Note: the PDK is modified. The flow below ran on ASAP7 with modified .lib files, in which the cells' delays, pin capacitances and power were randomly rescaled. The results are therefore not those of the original ASAP7. The other PDK files (.lef, .gds, wire RC) are unchanged.

`src/rtl/register_write_arbiter_pkg.sv`:
```
// Shared definitions for the register write-back arbiter: producer indices,
// producer count, write-record layout and the round-robin pick helper.
package register_write_arbiter_pkg;

   localparam int NUM_SRC  = 4;
   localparam int SRC_MISC = 0;
   localparam int SRC_ALU  = 1;
   localparam int SRC_MEM  = 2;
   localparam int SRC_FPU  = 3;

   // Write record is packed as {float, addr, data}, data in the low bits.
   function automatic int rec_w(input int data_w, input int addr_w);
      return data_w + addr_w + 1;
   endfunction

   // Returns {found, index} of the first full buffer at or above ptr, wrapping.
   function automatic logic [2:0] rr_pick(input logic [3:0] full, input logic [1:0] ptr);
      logic [1:0] idx;
      rr_pick = 3'b000;
      for (int k = 3; k >= 0; k--) begin
         idx = ptr + 2'(k);
         if (full[idx]) rr_pick = {1'b1, idx};
      end
   endfunction

endpackage

```
`src/rtl/register_write_arbiter_wb_src_buffer.sv`:
```
// One-entry producer buffer: loads on valid&&ready, empties when granted,
// and can be emptied and refilled on the same edge.
module wb_src_buffer #(
   parameter int W = 38
) (
   input  logic         clk_i,
   input  logic         rst_ni,
   input  logic         valid_i,
   input  logic         grant_i,
   input  logic [W-1:0] payload_i,
   output logic         ready_o,
   output logic         full_o,
   output logic         full_next_o,
   output logic [W-1:0] payload_o
);

   logic         full_q, full_d;
   logic [W-1:0] payload_q;
   logic         load;

   // Handshake: transfer on an edge where valid_i && ready_o; ready_o never
   // looks at valid_i, and a granted buffer is ready so it can refill at once.
   assign ready_o = !full_q || grant_i;
   assign load    = valid_i && ready_o;

   always_comb begin
      full_d = full_q;
      if (load)         full_d = 1'b1;
      else if (grant_i) full_d = 1'b0;
   end

   always_ff @(posedge clk_i or negedge rst_ni) begin
      if (!rst_ni) begin
         full_q    <= 1'b0;
         payload_q <= '0;
      end else begin
         full_q <= full_d;
         if (load) payload_q <= payload_i;
      end
   end

   assign full_o      = full_q;
   assign full_next_o = full_d;
   assign payload_o   = payload_q;

endmodule

```
`src/rtl/register_write_arbiter.sv`:
```
// Round-robin arbiter sharing the register-file write port among misc/alu/mem/fpu.
// Optional REG_WB_ZERO_DISCARD_EN suppresses the write strobe for int r0 writes.
module register_write_arbiter
   import register_write_arbiter_pkg::*;
#(
   parameter int DATA_WIDTH = 32,
   parameter int ADDR_WIDTH = 5,
   parameter int NUM_SRC    = 4
) (
   input  logic                  clk,
   input  logic                  reset,
   input  logic                  hold,
   input  logic                  misc_valid,
   input  logic                  alu_valid,
   input  logic                  mem_valid,
   input  logic                  fpu_valid,
   output logic                  misc_ready,
   output logic                  alu_ready,
   output logic                  mem_ready,
   output logic                  fpu_ready,
   input  logic [ADDR_WIDTH-1:0] misc_addr,
   input  logic [ADDR_WIDTH-1:0] alu_addr,
   input  logic [ADDR_WIDTH-1:0] mem_addr,
   input  logic [ADDR_WIDTH-1:0] fpu_addr,
   input  logic [DATA_WIDTH-1:0] misc_data,
   input  logic [DATA_WIDTH-1:0] alu_data,
   input  logic [DATA_WIDTH-1:0] mem_data,
   input  logic [DATA_WIDTH-1:0] fpu_data,
   input  logic                  misc_float,
   input  logic                  alu_float,
   input  logic                  mem_float,
   input  logic                  fpu_float,
   output logic                  write_enable,
   output logic [ADDR_WIDTH-1:0] write_addr,
   output logic [DATA_WIDTH-1:0] write_data,
   output logic                  write_float,
   output logic                  busy
);

   localparam int REC_W = rec_w(DATA_WIDTH, ADDR_WIDTH);

   logic [NUM_SRC-1:0] valid, ready, full, full_next, grant;
   logic [REC_W-1:0]   rec_in [NUM_SRC];
   logic [REC_W-1:0]   rec_q  [NUM_SRC];

   logic [1:0]            rr_ptr_q;
   logic [2:0]            pick;
   logic                  grant_any;
   logic [1:0]            grant_idx;
   logic [REC_W-1:0]      rec_sel;
   logic                  sel_float;
   logic [ADDR_WIDTH-1:0] sel_addr;
   logic [DATA_WIDTH-1:0] sel_data;
   logic                  issue;

   logic                  write_enable_q, write_float_q, busy_q;
   logic [ADDR_WIDTH-1:0] write_addr_q;
   logic [DATA_WIDTH-1:0] write_data_q;

   assign valid = {fpu_valid, mem_valid, alu_valid, misc_valid};
   assign {fpu_ready, mem_ready, alu_ready, misc_ready} = ready;

   assign rec_in[SRC_MISC] = {misc_float, misc_addr, misc_data};
   assign rec_in[SRC_ALU]  = {alu_float,  alu_addr,  alu_data};
   assign rec_in[SRC_MEM]  = {mem_float,  mem_addr,  mem_data};
   assign rec_in[SRC_FPU]  = {fpu_float,  fpu_addr,  fpu_data};

   // Grant is a function of buffer flags, pointer and hold only, never of valid.
   assign pick      = rr_pick(full, rr_ptr_q);
   assign grant_idx = pick[1:0];

   always_comb begin
      grant     = '0;
      grant_any = 1'b0;
      if (!hold && pick[2]) begin
         grant_any        = 1'b1;
         grant[grant_idx] = 1'b1;
      end
   end

   for (genvar s = 0; s < NUM_SRC; s++) begin : g_buf
      wb_src_buffer #(.W(REC_W)) u_buf (
         .clk_i       (clk),
         .rst_ni      (reset),
         .valid_i     (valid[s]),
         .grant_i     (grant[s]),
         .payload_i   (rec_in[s]),
         .ready_o     (ready[s]),
         .full_o      (full[s]),
         .full_next_o (full_next[s]),
         .payload_o   (rec_q[s])
      );
   end

   assign rec_sel   = rec_q[grant_idx];
   assign sel_float = rec_sel[REC_W-1];
   assign sel_addr  = rec_sel[DATA_WIDTH +: ADDR_WIDTH];
   assign sel_data  = rec_sel[DATA_WIDTH-1:0];

`ifdef REG_WB_ZERO_DISCARD_EN
   // Int r0 is hard-wired: the slot still retires, but nothing is written.
   assign issue = grant_any && !(!sel_float && (sel_addr == '0));
`else
   assign issue = grant_any;
`endif

   always_ff @(posedge clk or negedge reset) begin
      if (!reset) begin
         rr_ptr_q       <= 2'd0;
         write_enable_q <= 1'b0;
         write_addr_q   <= '0;
         write_data_q   <= '0;
         write_float_q  <= 1'b0;
         busy_q         <= 1'b0;
      end else begin
         if (grant_any) rr_ptr_q <= grant_idx + 2'd1;
         write_enable_q <= issue;
         if (issue) begin
            write_addr_q  <= sel_addr;
            write_data_q  <= sel_data;
            write_float_q <= sel_float;
         end
         busy_q <= |full_next;
      end
   end

   assign write_enable = write_enable_q;
   assign write_addr   = write_addr_q;
   assign write_data   = write_data_q;
   assign write_float  = write_float_q;
   assign busy         = busy_q;

endmodule

```
`config.mk`:
```
export PLATFORM = asap7
export DESIGN_NAME = register_write_arbiter
export DESIGN_NICKNAME = d
export VERILOG_FILES = /design/src/rtl/register_write_arbiter_pkg.sv /design/src/rtl/register_write_arbiter_wb_src_buffer.sv /design/src/rtl/register_write_arbiter.sv
export SDC_FILE = /design/constraint.sdc
export NUM_CORES = 1
export LEC_CHECK = 0
export BUFFER_PORTS_ARGS = -buffer_cell BUFx3_ASAP7_75t_R
export CORE_UTILIZATION = 35
export CORNER = TC
export DETAILED_ROUTE_END_ITERATION = 8
export PLACE_DENSITY_LB_ADDON = 0.15
export SKIP_LAST_GASP = 1
export SLEW_MARGIN = 20
export SYNTH_ARGS = -nofsm -noshare
export SYNTH_HDL_FRONTEND = slang
export SYNTH_HIERARCHICAL = 1
export SYNTH_MINIMUM_KEEP_SIZE = 0
export SYNTH_SLANG_ARGS = --single-unit
export TC_NLDM_LIB_FILES = /design/modified/asap7sc7p5t_AO_RVT_TT_nldm_211120.lib /design/modified/asap7sc7p5t_INVBUF_RVT_TT_nldm_220122.lib /design/modified/asap7sc7p5t_OA_RVT_TT_nldm_211120.lib /design/modified/asap7sc7p5t_SIMPLE_RVT_TT_nldm_211120.lib /design/modified/asap7sc7p5t_SEQ_RVT_TT_nldm_220123.lib
```
`constraint.sdc`:
```
# times in ps, capacitances in fF
create_clock -name clk -period 1350 [get_ports clk]
set_input_delay 67.5 -clock clk [delete_from_list [all_inputs] [get_ports clk]]
set_output_delay 67.5 -clock clk [all_outputs]
set_load 10 [all_outputs]
```
`asap7_excerpts/config.mk`:
```
# From asap7/config.mk (excerpt)
# The design's config.mk overrides what is set with ?=.
export DONT_USE_CELLS          = *x1p*_ASAP7* *xp*_ASAP7*
export DONT_USE_CELLS          += SDF* ICG*
export IO_PLACER_H             ?= M4
export IO_PLACER_V             ?= M5
export MIN_ROUTING_LAYER       ?= M2
export MIN_CLK_ROUTING_LAYER   ?= M4
export MAX_ROUTING_LAYER       ?= M7
```
`asap7_excerpts/tech.lef`:
```
# From asap7/lef/asap7_tech_1x_201209.lef (excerpt)
LAYER M1
  TYPE ROUTING ;
  DIRECTION VERTICAL ;
  PITCH 0.036 ;
  WIDTH 0.018 ;
END M1
LAYER M2
  TYPE ROUTING ;
  DIRECTION HORIZONTAL ;
  WIDTH 0.018 ;
  PITCH 0.045 0.036 ;
END M2
LAYER M3
  TYPE ROUTING ;
  DIRECTION VERTICAL ;
  PITCH 0.036 ;
  WIDTH 0.018 ;
END M3
LAYER M4
  TYPE ROUTING ;
  DIRECTION HORIZONTAL ;
  PITCH 0.048 ;
  WIDTH 0.024 ;
END M4
LAYER M5
  TYPE ROUTING ;
  DIRECTION VERTICAL ;
  PITCH 0.048 ;
  WIDTH 0.024 ;
END M5
LAYER M6
  TYPE ROUTING ;
  DIRECTION HORIZONTAL ;
  PITCH 0.064 ;
  WIDTH 0.032 ;
END M6
LAYER M7
  TYPE ROUTING ;
  DIRECTION VERTICAL ;
  PITCH 0.064 ;
  WIDTH 0.032 ;
  TYPE ROUTING ;
  DIRECTION VERTICAL ;
END M7
# From asap7/lef/asap7sc7p5t_28_R_1x_220121a.lef (excerpt)
SITE asap7sc7p5t
  CLASS CORE ;
  SIZE 0.054 BY 0.270 ;
END asap7sc7p5t
```
`asap7_excerpts/setRC.tcl`:
```
# From asap7/setRC.tcl (excerpt)
# Resistance in kohm and capacitance in fF, per um of wire. Final timing uses extracted values instead.
set_layer_rc -layer M2 -resistance 4.62311E-02 -capacitance 1.84542E-01
set_layer_rc -layer M3 -resistance 3.63251E-02 -capacitance 1.53955E-01
set_layer_rc -layer M4 -resistance 2.03083E-02 -capacitance 1.89434E-01
set_layer_rc -layer M5 -resistance 1.93005E-02 -capacitance 1.71593E-01
set_layer_rc -layer M6 -resistance 1.18619E-02 -capacitance 1.76146E-01
set_layer_rc -layer M7 -resistance 1.25311E-02 -capacitance 1.47030E-01
set_wire_rc -signal -resistance 3.23151E-02 -capacitance 1.73323E-01
set_wire_rc -clock -resistance 5.13971E-02 -capacitance 1.44549E-01
```
`asap7_excerpts/modified/cells.lib`:
```
/* modified .lib: these are not the original PDK's values */
/* An excerpt, not the whole library; the values are the modified ones that the flow read. Cells:
   for some kinds of gate, the type with the most total area after synthesis. Some cells of the
   worst setup path after layout are included. Some of that path's arcs have their delay table, with
   only the index points near the path's slews and loads. Where several tables fit an arc's edges,
   the slowest sets its delay; tables that set no delay on this path are left out. Further tables
   are examples, with their first few index points only. Units and nominal conditions, the same in
   each file, are given once. Other cells, attributes and tables are omitted. */
/* /design/modified/asap7sc7p5t_AO_RVT_TT_nldm_211120.lib (modified) */
library (asap7sc7p5t_AO_RVT_TT_nldm_211120) {
  delay_model : table_lookup;
  capacitive_load_unit (1,ff);
  leakage_power_unit : "1pW";
  time_unit : "1ps";
  voltage_unit : "1V";
  nom_voltage : 0.7;
  lu_table_template (delay_template_7x7_x1) {
    variable_1 : input_net_transition;
    variable_2 : total_output_net_capacitance;
  }
  power_lut_template (power_template_7x7_x1) {
    variable_1 : input_transition_time;
    variable_2 : total_output_net_capacitance;
  }
  cell (AO21x1_ASAP7_75t_R) {
    area : 0.08748;
    leakage_power () {
      value : 132.253;
    }
    pin (Y) {
      direction : output;
      function : "(A1 * A2) + (B)";
      max_capacitance : 46.08;
      internal_power () {
        related_pin : "B";
        when : "(!A1 * !A2)";
        rise_power (power_template_7x7_x1) {
          index_1 ("5, 10");
          index_2 ("0.72, 1.44, 2.88");
          values ( \
            "0.103093, 0.107229, 0.110614", \
            "0.0988502, 0.102752, 0.106262" \
          );
        }
      }
    }
    pin (A1) {
      direction : input;
      capacitance : 0.66167;
    }
    pin (A2) {
      direction : input;
      capacitance : 0.678324;
    }
    pin (B) {
      direction : input;
      capacitance : 0.679177;
    }
  }
  cell (AO221x2_ASAP7_75t_R) {
    area : 0.16038;
    pin (Y) {
      direction : output;
      function : "(A1 * A2) + (B1 * B2) + (C)";
      max_capacitance : 92.16;
      timing () {
        related_pin : "B1";
        timing_sense : positive_unate;
        timing_type : combinational;
        when : "(A1 * !A2 * B2 * !C)";
        cell_rise (delay_template_7x7_x1) {
          index_1 ("20, 40");
          index_2 ("23.04, 46.08");
          values ( \
            "128.044, 201.619", \
            "138.37, 211.755" \
          );
        }
      }
    }
    pin (A1) {
      direction : input;
      capacitance : 0.560906;
    }
    pin (A2) {
      direction : input;
      capacitance : 0.520189;
    }
    pin (B1) {
      direction : input;
      capacitance : 0.615895;
    }
    pin (B2) {
      direction : input;
      capacitance : 0.576812;
    }
    pin (C) {
      direction : input;
      capacitance : 0.572727;
    }
  }
}
/* /design/modified/asap7sc7p5t_INVBUF_RVT_TT_nldm_220122.lib (modified) */
library (asap7sc7p5t_INVBUF_RVT_TT_nldm_211120) {
  lu_table_template (delay_template_7x7_x1) {
    variable_1 : input_net_transition;
    variable_2 : total_output_net_capacitance;
  }
  cell (BUFx12f_ASAP7_75t_R) {
    area : 0.26244;
    leakage_power () {
      value : 1023.18;
    }
    pin (Y) {
      direction : output;
      function : "A";
      max_capacitance : 368.64;
    }
    pin (A) {
      direction : input;
      capacitance : 2.53031;
    }
  }
  cell (BUFx3_ASAP7_75t_R) {
    area : 0.08748;
    pin (Y) {
      direction : output;
      function : "A";
      max_capacitance : 92.16;
      timing () {
        related_pin : "A";
        timing_sense : positive_unate;
        timing_type : combinational;
        cell_rise (delay_template_7x7_x1) {
          index_1 ("10, 20, 40");
          index_2 ("5.76, 11.52, 23.04");
          values ( \
            "28.7034, 38.244, 56.8314", \
            "32.6228, 42.0611, 60.6552", \
            "39.1187, 48.6759, 67.2502" \
          );
        }
      }
    }
    pin (A) {
      direction : input;
      capacitance : 0.679957;
    }
  }
  cell (INVx1_ASAP7_75t_R) {
    area : 0.04374;
    leakage_power () {
      value : 43.9966;
    }
    pin (Y) {
      direction : output;
      function : "!A";
      max_capacitance : 46.08;
      timing () {
        related_pin : "A";
        timing_sense : negative_unate;
        timing_type : combinational;
        cell_rise (delay_template_7x7_x1) {
          index_1 ("40, 80, 160");
          index_2 ("1.44, 2.88, 5.76");
          values ( \
            "23.1824, 31.6244, 44.7573", \
            "31.4981, 43.3896, 60.838", \
            "42.9013, 59.4283, 83.7433" \
          );
        }
      }
    }
    pin (A) {
      direction : input;
      capacitance : 0.595131;
    }
  }
}
/* /design/modified/asap7sc7p5t_OA_RVT_TT_nldm_211120.lib (modified) */
library (asap7sc7p5t_OA_RVT_TT_nldm_211120) {
  lu_table_template (delay_template_7x7_x1) {
    variable_1 : input_net_transition;
    variable_2 : total_output_net_capacitance;
  }
  cell (OA211x2_ASAP7_75t_R) {
    area : 0.11664;
    leakage_power () {
      value : 250.345;
    }
    pin (Y) {
      direction : output;
      function : "(A1 * B * C) + (A2 * B * C)";
      max_capacitance : 92.16;
    }
    pin (A1) {
      direction : input;
      capacitance : 0.595472;
    }
    pin (A2) {
      direction : input;
      capacitance : 0.630628;
    }
    pin (B) {
      direction : input;
      capacitance : 0.480451;
    }
    pin (C) {
      direction : input;
      capacitance : 0.493434;
    }
  }
  cell (OA21x2_ASAP7_75t_R) {
    area : 0.10206;
    pin (Y) {
      direction : output;
      function : "(A1 * B) + (A2 * B)";
      max_capacitance : 92.16;
      timing () {
        related_pin : "B";
        timing_sense : positive_unate;
        timing_type : combinational;
        when : "(A1 * !A2)";
        cell_rise (delay_template_7x7_x1) {
          index_1 ("160, 320");
          index_2 ("11.52, 23.04, 46.08");
          values ( \
            "87.218, 117.592, 177.818", \
            "103.228, 133.489, 193.462" \
          );
        }
      }
    }
    pin (A1) {
      direction : input;
      capacitance : 0.676714;
    }
    pin (A2) {
      direction : input;
      capacitance : 0.713567;
    }
    pin (B) {
      direction : input;
      capacitance : 0.698638;
    }
  }
}
/* /design/modified/asap7sc7p5t_SIMPLE_RVT_TT_nldm_211120.lib (modified) */
library (asap7sc7p5t_SIMPLE_RVT_TT_nldm_211120) {
  lu_table_template (delay_template_7x7_x1) {
    variable_1 : input_net_transition;
    variable_2 : total_output_net_capacitance;
  }
  power_lut_template (power_template_7x7_x1) {
    variable_1 : input_transition_time;
    variable_2 : total_output_net_capacitance;
  }
  cell (AND2x2_ASAP7_75t_R) {
    area : 0.08748;
    leakage_power () {
      value : 260.628;
    }
    pin (Y) {
      direction : output;
      function : "(A * B)";
      max_capacitance : 92.16;
      internal_power () {
        related_pin : "B";
        rise_power (power_template_7x7_x1) {
          index_1 ("5, 10");
          index_2 ("1.44, 2.88");
          values ( \
            "0.110311, 0.115305", \
            "0.10818, 0.11312" \
          );
        }
      }
    }
    pin (A) {
      direction : input;
      capacitance : 0.584824;
    }
    pin (B) {
      direction : input;
      capacitance : 0.63685;
    }
  }
  cell (AND3x1_ASAP7_75t_R) {
    area : 0.08748;
    pin (Y) {
      direction : output;
      function : "(A * B * C)";
      max_capacitance : 46.08;
      timing () {
        related_pin : "C";
        timing_sense : positive_unate;
        timing_type : combinational;
        cell_rise (delay_template_7x7_x1) {
          index_1 ("80, 160, 320");
          index_2 ("1.44, 2.88");
          values ( \
            "42.5066, 50.1036", \
            "49.9166, 57.7119", \
            "59.9985, 68.2914" \
          );
        }
      }
    }
    pin (A) {
      direction : input;
      capacitance : 0.713604;
    }
    pin (B) {
      direction : input;
      capacitance : 0.669148;
    }
    pin (C) {
      direction : input;
      capacitance : 0.668271;
    }
  }
  cell (NAND2x1_ASAP7_75t_R) {
    area : 0.08748;
    leakage_power () {
      value : 128.642;
    }
    pin (Y) {
      direction : output;
      function : "(!A) + (!B)";
      max_capacitance : 46.08;
      timing () {
        related_pin : "A";
        timing_sense : negative_unate;
        timing_type : combinational;
        cell_rise (delay_template_7x7_x1) {
          index_1 ("5, 10");
          index_2 ("0.72, 1.44");
          values ( \
            "9.6507, 12.4074", \
            "11.246, 14.0932" \
          );
        }
      }
    }
    pin (A) {
      direction : input;
      capacitance : 0.851557;
    }
    pin (B) {
      direction : input;
      capacitance : 0.851685;
    }
  }
  cell (NOR2x1_ASAP7_75t_R) {
    area : 0.08748;
    leakage_power () {
      value : 77.9597;
    }
    pin (Y) {
      direction : output;
      function : "(!A * !B)";
      max_capacitance : 46.08;
      timing () {
        related_pin : "A";
        timing_sense : negative_unate;
        timing_type : combinational;
        cell_rise (delay_template_7x7_x1) {
          index_1 ("5, 10");
          index_2 ("0.72, 1.44");
          values ( \
            "12.4398, 16.2004", \
            "14.4552, 18.2454" \
          );
        }
      }
    }
    pin (A) {
      direction : input;
      capacitance : 0.871183;
    }
    pin (B) {
      direction : input;
      capacitance : 0.884947;
    }
  }
  cell (OR2x6_ASAP7_75t_R) {
    area : 0.17496;
    leakage_power () {
      value : 526.314;
    }
    pin (Y) {
      direction : output;
      function : "(A) + (B)";
      max_capacitance : 184.32;
      timing () {
        related_pin : "B";
        timing_sense : positive_unate;
        timing_type : combinational;
        cell_rise (delay_template_7x7_x1) {
          index_1 ("20, 40, 80");
          index_2 ("2.88, 5.76");
          values ( \
            "29.2764, 32.3792", \
            "36.6765, 39.9077", \
            "47.2487, 50.5624" \
          );
        }
      }
    }
    pin (A) {
      direction : input;
      capacitance : 1.30145;
    }
    pin (B) {
      direction : input;
      capacitance : 1.28374;
    }
  }
  cell (TIEHIx1_ASAP7_75t_R) {
    area : 0.04374;
    leakage_power () {
      value : 0.727771;
    }
    pin (H) {
      direction : output;
      function : "1";
    }
  }
  cell (XNOR2x2_ASAP7_75t_R) {
    area : 0.16038;
    leakage_power () {
      value : 293.306;
    }
    pin (Y) {
      direction : output;
      function : "(A * B) + (!A * !B)";
      max_capacitance : 92.16;
      timing () {
        related_pin : "A";
        timing_sense : positive_unate;
        timing_type : combinational;
        when : "B";
        cell_rise (delay_template_7x7_x1) {
          index_1 ("5, 10");
          index_2 ("1.44, 2.88, 5.76");
          values ( \
            "20.78, 24.287, 30.3094", \
            "21.8756, 25.3821, 31.4058" \
          );
        }
      }
    }
    pin (A) {
      direction : input;
      capacitance : 1.00183;
    }
    pin (B) {
      direction : input;
      capacitance : 0.968558;
    }
  }
}
/* /design/modified/asap7sc7p5t_SEQ_RVT_TT_nldm_220123.lib (modified) */
library (asap7sc7p5t_SEQ_RVT_TT_nldm_220123) {
  lu_table_template (delay_template_7x7) {
    variable_1 : input_net_transition;
    variable_2 : total_output_net_capacitance;
  }
  power_lut_template (passive_power_template_7x1) {
    variable_1 : input_transition_time;
  }
  cell (DFFASRHQNx1_ASAP7_75t_R) {
    area : 0.37908;
    leakage_power () {
      value : 421.29;
    }
    pin (QN) {
      direction : output;
      function : "IQN";
      max_capacitance : 46.08;
      timing () {
        related_pin : "CLK";
        timing_sense : non_unate;
        timing_type : rising_edge;
        cell_rise (delay_template_7x7) {
          index_1 ("10, 20, 40, 80");
          index_2 ("2.88, 5.76");
          values ( \
            "76.74, 92.9642", \
            "80.608, 96.8265", \
            "87.0182, 103.241", \
            "96.1061, 112.329" \
          );
        }
      }
    }
    pin (CLK) {
      direction : input;
      capacitance : 0.518447;
      internal_power () {
        when : "(!D * !RESETN * !SETN * !QN)";
        rise_power (passive_power_template_7x1) {
          index_1 ("5, 10");
          values ( \
            "0.162879, 0.161106" \
          );
        }
      }
    }
    pin (D) {
      direction : input;
      capacitance : 0.62908;
    }
    pin (RESETN) {
      direction : input;
      capacitance : 0.828565;
    }
    pin (SETN) {
      direction : input;
      capacitance : 1.20898;
    }
    ff (IQN,IQNN) {
      clear : "!SETN";
      clocked_on : "CLK";
      next_state : "!D";
      preset : "!RESETN";
    }
  }
}
```
(results with the modified .lib)
; After elaboration in Yosys (flattened, before gate mapping)
; Index checks and enable logic that the tools add are counted.
[totals]
inputBits = 159
reg_bits = 198
[op_classes]
add_sub_neg = 4
bitwise_logic = 1
n_reduce_logical = 16
magnitude_cmp = 7
muxes = 27
[op_table]
columns = operator, count
row1 = 38-bit binary-select mux with 2-bit select, 1
row2 = 38-bit 2-to-1 mux, 2
row3 = "2-bit by 3-bit < comparator with 1-bit output, second input constant", 5
row4 = 1-bit 2-to-1 mux, 14
row5 = 3-bit 2-to-1 mux, 4
row6 = 1-bit binary-select mux with 2-bit select, 4
row7 = 1-bit logical AND, 6
row8 = 1-bit logical NOT, 5
row9 = "2-bit by 1-bit adder with 2-bit output, second input constant", 2
row10 = "2-bit adder, second input constant", 2
row11 = 1-bit logical OR, 4
row12 = 4-bit 2-to-1 mux, 1
row13 = 4-bit OR reduction, 1
row14 = "3-bit greater-or-equal comparator, second input constant", 1
row15 = 2-bit NOT with 3-bit output, 1
row16 = 1-bit demux with 2-bit select, 1
row17 = "2-bit by 1-bit greater-or-equal comparator with 1-bit output, second input constant", 1

; Logic depth before layout (Yosys ltp)
[logic_depth]
ltp_word = 16
depth_mapped = 13
depth_no_buf = 9

; Cells and area by module
; Netlist, hierarchy kept.
[by_module_without_submodules]
columns = module, instances, seq_area_each_um2, area_each_um2, cells_per_inst
row1 = wb_src_buffer, 4, 14.784, 25.384, 168
row2 = register_write_arbiter, 1, 15.921, 49.689, 391

; Worst setup path after synthesis
; Ideal clock, no wire load.
[synth_path]
path_type = flip-flop to flip-flop
startpoint = reg g_buf[1].u_buf.full_q
endpoint = reg g_buf[2].u_buf.payload_q[10]
required_time_ps = 1323.9
t_arrival_ps = 496.3
synth_period_minus_slack_ps = 522.4
setup_time_ps = 26.1
setup_slack_ps = 827.6
n_path_buf = 4
path_stages_with_launch = 13
cell_sequence = DFFASRHQNx1 > INVx1 > NOR2x1 > AO21x1 > BUFx3 > BUFx2 > INVx1 > AND3x1 > OR2x6 > AND2x4 > BUFx12f > BUFx12f > AO21x2
[synth_via]
elab_chain_len = 13
word_cells_on_any_way = 21
cone_classes = order compare (2) / mux (15) / reduce/logical (4)
[synth_rtl]
columns = element, line_no
row1 = "start, declared", register_write_arbiter_wb_src_buffer.sv:17  ; logic full_q, full_d;
row2 = "start signal, assigned", register_write_arbiter_wb_src_buffer.sv:37  ; full_q <= full_d;
row3 = 1-bit binary-select mux with 2-bit select, register_write_arbiter_pkg.sv:22  ; if (full[idx]) rr_pick = {1'b1, idx};
row4 = 1-bit 2-to-1 mux (not written as such), register_write_arbiter_pkg.sv:22
row5 = 3-bit 2-to-1 mux (3 in a row), register_write_arbiter_pkg.sv:22
row6 = 3-bit 2-to-1 mux (*), register_write_arbiter_pkg.sv:22
row7 = 2-bit by 3-bit < comparator with 1-bit output (not written as such) or 2-bit by 1-bit greater-or-equal comparator with 1-bit output (tied branches), register_write_arbiter.sv:77  ; grant[grant_idx] = 1'b1;
row8 = 1-bit logical AND (not written as such), register_write_arbiter.sv:77
row9 = 1-bit 2-to-1 mux (not written as such), register_write_arbiter.sv:77
row10 = 1-bit demux with 2-bit select, register_write_arbiter.sv:77
row11 = 4-bit 2-to-1 mux (*), register_write_arbiter.sv:75  ; if (!hold && pick[2]) begin
row12 = via grant[2], register_write_arbiter.sv:42  ; logic [NUM_SRC-1:0] valid, ready, full, full_next, grant;
row13 = 1-bit logical OR (*), register_write_arbiter_wb_src_buffer.sv:23  ; assign ready_o = !full_q || grant_i;
row14 = via mem_ready, register_write_arbiter.sv:19  ; output logic mem_ready,
row15 = 1-bit logical AND (*), register_write_arbiter_wb_src_buffer.sv:24  ; assign load = valid_i && ready_o;
row16 = "end signal, assigned", register_write_arbiter_wb_src_buffer.sv:38  ; if (load) payload_q <= payload_i;
row17 = "end, declared", register_write_arbiter_wb_src_buffer.sv:18  ; logic [W-1:0] payload_q;
; The timed path passes the listed nets; every way through them passes the cells marked *. The select of a mux whose other input is x is not followed.
; A chain may end at the register's enable or synchronous reset.

; Final worst setup path
[layout_path]
startpoint = reg g_buf[1].u_buf.full_q
endpoint = out misc_ready
[layout_via]
elab_chain_len = 12
word_cells_on_any_way = 20
cone_classes = order compare (2) / mux (15) / reduce/logical (3)
[layout_rtl]
columns = element, line_no
row1 = 1-bit binary-select mux with 2-bit select, register_write_arbiter_pkg.sv:22
row2 = 1-bit 2-to-1 mux (not written as such), register_write_arbiter_pkg.sv:22
row3 = 3-bit 2-to-1 mux (3 in a row), register_write_arbiter_pkg.sv:22
row4 = 3-bit 2-to-1 mux (*), register_write_arbiter_pkg.sv:22
row5 = 2-bit by 3-bit < comparator with 1-bit output (not written as such) or 2-bit by 1-bit greater-or-equal comparator with 1-bit output (tied branches), register_write_arbiter.sv:77
row6 = 1-bit logical AND (not written as such), register_write_arbiter.sv:77
row7 = 1-bit 2-to-1 mux (not written as such), register_write_arbiter.sv:77
row8 = 1-bit demux with 2-bit select, register_write_arbiter.sv:77
row9 = 4-bit 2-to-1 mux (*), register_write_arbiter.sv:75
row10 = via grant[0], register_write_arbiter.sv:42
row11 = 1-bit logical OR (*), register_write_arbiter_wb_src_buffer.sv:23
row12 = "end, declared", register_write_arbiter.sv:17  ; output logic misc_ready,
; Marked as above.

; Use of the excerpt's cells after synthesis
[synth_cell_usage]
columns = cell_type, count, total_area_um2
row1 = DFFASRHQNx1, 198, 75.058
row2 = AND2x2, 186, 16.271
row3 = AO21x1, 108, 9.448
row4 = INVx1, 206, 9.010
row5 = OA211x2, 76, 8.865
row6 = NAND2x1, 45, 3.937
row7 = BUFx12f, 14, 3.674
row8 = BUFx3, 10, 0.875
row9 = OA21x2, 8, 0.816
row10 = OR2x6, 4, 0.700
row11 = AND3x1, 5, 0.437
row12 = NOR2x1, 3, 0.262
row13 = TIEHIx1, 5, 0.219
row14 = XNOR2x2, 1, 0.160
row15 = other types (13), 194, 21.491
row16 = all cells, 1063, 151.224

; Worst setup path after layout, arc by arc
; Extracted parasitics: loads include the wires, and delays are computed at the effective capacitance, not at the whole load.
[layout_launch]
path_type = flip-flop to output port
launch_clk_at_ps = 116.4
[layout_path_arcs]
columns = cell_type, arc, edges, wire_delay_in_ps, input_transition_ps, fanout, output_load_fF, arc_delay_ps, out_arrival_ps
row1 = DFFASRHQNx1, CLK -> QN, rise -> rise, 0.0, 23.6, 3, 3.41, 84.7, 201.1
row2 = INVx1, A -> Y, rise -> fall, 0.1, 51.2, 6, 5.23, 40.4, 241.7
row3 = INVx1, A -> Y, fall -> rise, 0.4, 52.3, 2, 1.90, 28.7, 270.8
row4 = AO221x2, B1 -> Y, rise -> rise, 0.1, 33.9, 39, 27.85, 146.2, 417.1
row5 = OA21x2, B -> Y, rise -> rise, 1.8, 220.6, 42, 33.84, 148.2, 567.2
row6 = AND3x1, C -> Y, rise -> rise, 1.6, 215.7, 2, 2.65, 60.0, 628.8
row7 = OR2x6, B -> Y, rise -> rise, 0.2, 36.7, 3, 3.19, 35.7, 664.8
row8 = BUFx3, A -> Y, rise -> rise, 0.3, 13.9, 1, 10.35, 37.0, 702.0
[layout_path_end]
t_arrival_ps = 703.6
required_time_ps = 1282.5
setup_slack_ps = 578.9

(results with the modified .lib)
==> flow_summary.toml <==
[status]
run_status = "finished clean"

[min_path]
hold_class = "in -> reg"

[cts]
cts_setup_buffers = 0
h-tree-depth = 4
cts.sinks = 198
insertion_delay_ps = 118
cts_root_buf = "BUFx4_ASAP7_75t_R"
tritoncts = "built"
clockBufferDepth = 2
cts-buffers-inserted = 17
worst_setup_hold_path_clk_slew_ps = 24

[synthesis]
synthDominantAreaCellType = "DFFASRHQNx1_ASAP7_75t_R"
ys_ff_latch = 198
yosysUniqueCellTypes = 27
synth_cells = 1063
syn_area_per_cell_sq_um = 0.142
synth-xor-area-share = 0.00106
simple_gate_share_of_the_synthesized_area = 0.151
seq_area_frac_synth = 0.496
synth.top_cell.area_share = 0.496
yosysWarnings = 36
ys_top_cells_by_area = "DFFASRHQNx1_ASAP7_75t_R, AND2x2_ASAP7_75t_R, AO21x1_ASAP7_75t_R, INVx1_ASAP7_75t_R, OA211x2_ASAP7_75t_R"
mappedNetlistArea_sq_um = 151
synth-adder-area-share = 0
combinational_family_with_the_most_area_after_synthesis = "compound AO/OA/AOI/OAI gates"
synth_compound_area_frac = 0.229

[placement]
hpwl_um = 2720
io_buffer_count = 202
gpl.final_weighted_congestion = 0.547
detailed_place.area_sq_um = 173

[power_and_ir_drop]
max-vdd-ir-drop_v = 0.00148
power.density_cell_area_nw_per_um2 = 4670
p_leak_nw = 196

[die]
pin_count = 203
initial_core_utilization = 0.355
fp.dieW_um = 22.8
chipHeight_um = 22.8
num_rows = 76
core_area_sq_um = 426
fp.dieArea_sq_um = 519

[route]
detail_route.drc_violations = 0
wl_m4_um = 352
initialDrtViolationCount = 297
detail_route.wirelength_um = 4090
wirelength_m2_um = 1680
postRouteAntennaNets = 0
vias_per_inst = 6.36
m3_wl_post_dr_um = 1920
routed_wire_length_per_instance_um = 2.17
via_count = 12000
drt_first_pass_iters = 4

[timing]
slew_violations = 0
relSlewSlack = 0.215
clock_skew_ps = 7.31
timing_worst_slew_pin_value_ps = 251
holdWs_ps = 9.93
finalHoldViolCount = 0
setup-violations-final = 0
final.period_utilization = 0.571
setup_tns_ps = 0
max_freq_mhz = 1300
grt_setup_unrepaired = "no"
min_cycle_time_layout_ps = 771

[global_routing]
pin_count_of_the_biggest_net_entering_global_routing = 59
groute.usage.overall = 0.0964
grt_pass1_vias = 11100
grt_remaining_overflow = 0
grt_pass1_wl_um = 6050

[final_layout]
area_growth_pct = 34.4
final_nets = 1883
insertedDiodeCount = 0
fin_area_sq_um = 203
layout-drive-gt1-share = 0.534

[setup_path]
critPathMostFrequentCell = "INVx1_ASAP7_75t_R"
worst_ep_required_time_ps = 1283
criticalPathCategory = "reg -> out"
cp-start-kind = "register"
path_max_fanout = 42
worstPathCellList = "INVx1, INVx1, AO221x2, OA21x2, AND3x1, OR2x6, BUFx3"
crit_slowest_cell = "OA21x2_ASAP7_75t_R"
cp-end-kind = "primary output"
worst_path_largest_cell_delay_ps = 148
critical_path_arrival_ps = 704

[run]
maxCapViolCount = 0
-- metrics by stage --
stage	util	power (mW)	setup slack, ps	cells
final	0.478	0.949	579	1889
after floorplan	-	0.737	828	1256
after global placement	0.407	0.800	587	1542
after detailed placement	0.407	0.802	580	1542
after global routing	0.478	0.990	546	1889
after CTS	0.467	0.944	562	1838
-- per-layer routing --
layer / up-vias / track usage / share of wire
M7: - / 0 / 0
M6: 0 / 0 / 0.00073
M5: 4 / 0.0260 / 0.034
M4: 133 / 0.0352 / 0.086
M3: 624 / 0.183 / 0.47
M2: 6729 / 0.231 / 0.41
M1: 4528 / - / -
-- where the power goes --
part | total [mW] | switching, mW | internal [mW] | leakage (nW)
registers | 0.210 | 0.0338 | 0.176 | 49.4
clock network | 0.130 | 0.0726 | 0.0572 | 10.8
logic | 0.610 | 0.360 | 0.249 | 136
total | 0.949 | 0.467 | 0.482 | 196
-- placed cells by master (no fill, tap or decap) --
master                   count
BUFx2_ASAP7_75t_R          308
BUFx3_ASAP7_75t_R          209
INVx1_ASAP7_75t_R          206
DFFASRHQNx1_ASAP7_75t_R    198
TIEHIx1_ASAP7_75t_R        198
AND2x2_ASAP7_75t_R         186
AO21x1_ASAP7_75t_R         107
AO21x2_ASAP7_75t_R          81
OA211x2_ASAP7_75t_R         76
NAND2x1_ASAP7_75t_R         45
AO221x1_ASAP7_75t_R         39
BUFx10_ASAP7_75t_R          17
OA21x2_ASAP7_75t_R           8
INVx3_ASAP7_75t_R            8
OR2x2_ASAP7_75t_R            7
AND3x1_ASAP7_75t_R           5
OAI21x1_ASAP7_75t_R          5
BUFx24_ASAP7_75t_R           4
OR2x6_ASAP7_75t_R            4
AND2x4_ASAP7_75t_R           4
NOR2x1_ASAP7_75t_R           3
AOI221x1_ASAP7_75t_R         2
INVx6_ASAP7_75t_R            2
BUFx8_ASAP7_75t_R            2
BUFx6f_ASAP7_75t_R           2
AOI21x1_ASAP7_75t_R          1
AO22x2_ASAP7_75t_R           1
AO221x2_ASAP7_75t_R          1
OR4x1_ASAP7_75t_R            1
AO211x2_ASAP7_75t_R          1
XNOR2x2_ASAP7_75t_R          1
BUFx4_ASAP7_75t_R            1
BUFx4f_ASAP7_75t_R           1
BUFx12f_ASAP7_75t_R          1
BUFx12_ASAP7_75t_R           1
BUFx16f_ASAP7_75t_R          1
-- area by class of cell --
type	count	area [sq um]
Multi-Input combinational cell	578	57.7
Sequential cell	198	75.1
Timing Repair Buffer	525	42.4
Clock buffer	22	5.23
Clock inverter	10	0.816
Tap cell	152	4.43
Fill cell	2202	222
Tie cell	198	8.66
Inverter	206	9.01
-- registers in the layout (all words and copies together), names as in the netlist --
register               cells
write_float                1
write_enable               1
write_data                32
g_buf.u_buf/payload_o    152
g_buf.u_buf/full_o         4
busy                       1
write_addr                 5
rr_ptr_q                   2
-- timing repair --
item	CTS	global route
hold buffers	264	45
setup endpoints to repair	0	0
endpoints found under the hold margin	254	45
-- Yosys cell counts --
cell and count:
DFFASRHQNx1_ASAP7_75t_R 198, AND2x4_ASAP7_75t_R 4, BUFx4f_ASAP7_75t_R 8, NOR2x1_ASAP7_75t_R 3, OR2x6_ASAP7_75t_R 4, AO21x2_ASAP7_75t_R 80
NAND2x1_ASAP7_75t_R 45, AOI221x1_ASAP7_75t_R 2, OR2x2_ASAP7_75t_R 7, OA211x2_ASAP7_75t_R 76, XNOR2x2_ASAP7_75t_R 1, OAI21x1_ASAP7_75t_R 5
OA21x2_ASAP7_75t_R 8, TIEHIx1_ASAP7_75t_R 5, AND3x1_ASAP7_75t_R 5, AND2x2_ASAP7_75t_R 186, INVx1_ASAP7_75t_R 206, AO211x2_ASAP7_75t_R 1
BUFx6f_ASAP7_75t_R 8, AO21x1_ASAP7_75t_R 108, AOI21x1_ASAP7_75t_R 1, BUFx3_ASAP7_75t_R 10, BUFx12f_ASAP7_75t_R 14, OR4x1_ASAP7_75t_R 1
BUFx2_ASAP7_75t_R 36, AO22x1_ASAP7_75t_R 1, AO221x1_ASAP7_75t_R 40
-- critical path: cells and delay by family, from the launching register on --
family	cells	cell delay, ps
and+or+nand+nor	2	96
AOI/OAI and AO/OA	2	294
DFF	1	85
buffers and inverters	3	106
-- kinds of logic after synthesis --
family | Yosys count
other | 5
AO/OA/AOI/OAI | 322
flip-flops | 198
XOR/XNOR | 1
AND/OR/NAND/NOR | 255
buffers and inverters | 282
-- path summary, 6_finish.rpt --
kind | start | endpoint | slack [ps] | cells past startpoint
max in group asynchronous | reset | g_buf[0].u_buf/payload_o[19] | 1152 | 5
hold / removal | mem_data[3] | g_buf[2].u_buf/payload_o[3] | 10 | 3
min in group asynchronous | reset | g_buf[2].u_buf/payload_o[33] | 18 | 4
hold reg to reg | g_buf[2].u_buf/payload_o[31] | g_buf[2].u_buf/payload_o[31] | 89 | 2
setup / recovery | g_buf[1].u_buf/full_o | misc_ready | 579 | 7
setup reg to reg | g_buf[1].u_buf/full_o | g_buf[2].u_buf/payload_o[5] | 584 | 9
No activity file was read; power rests on OpenSTA's default activity.
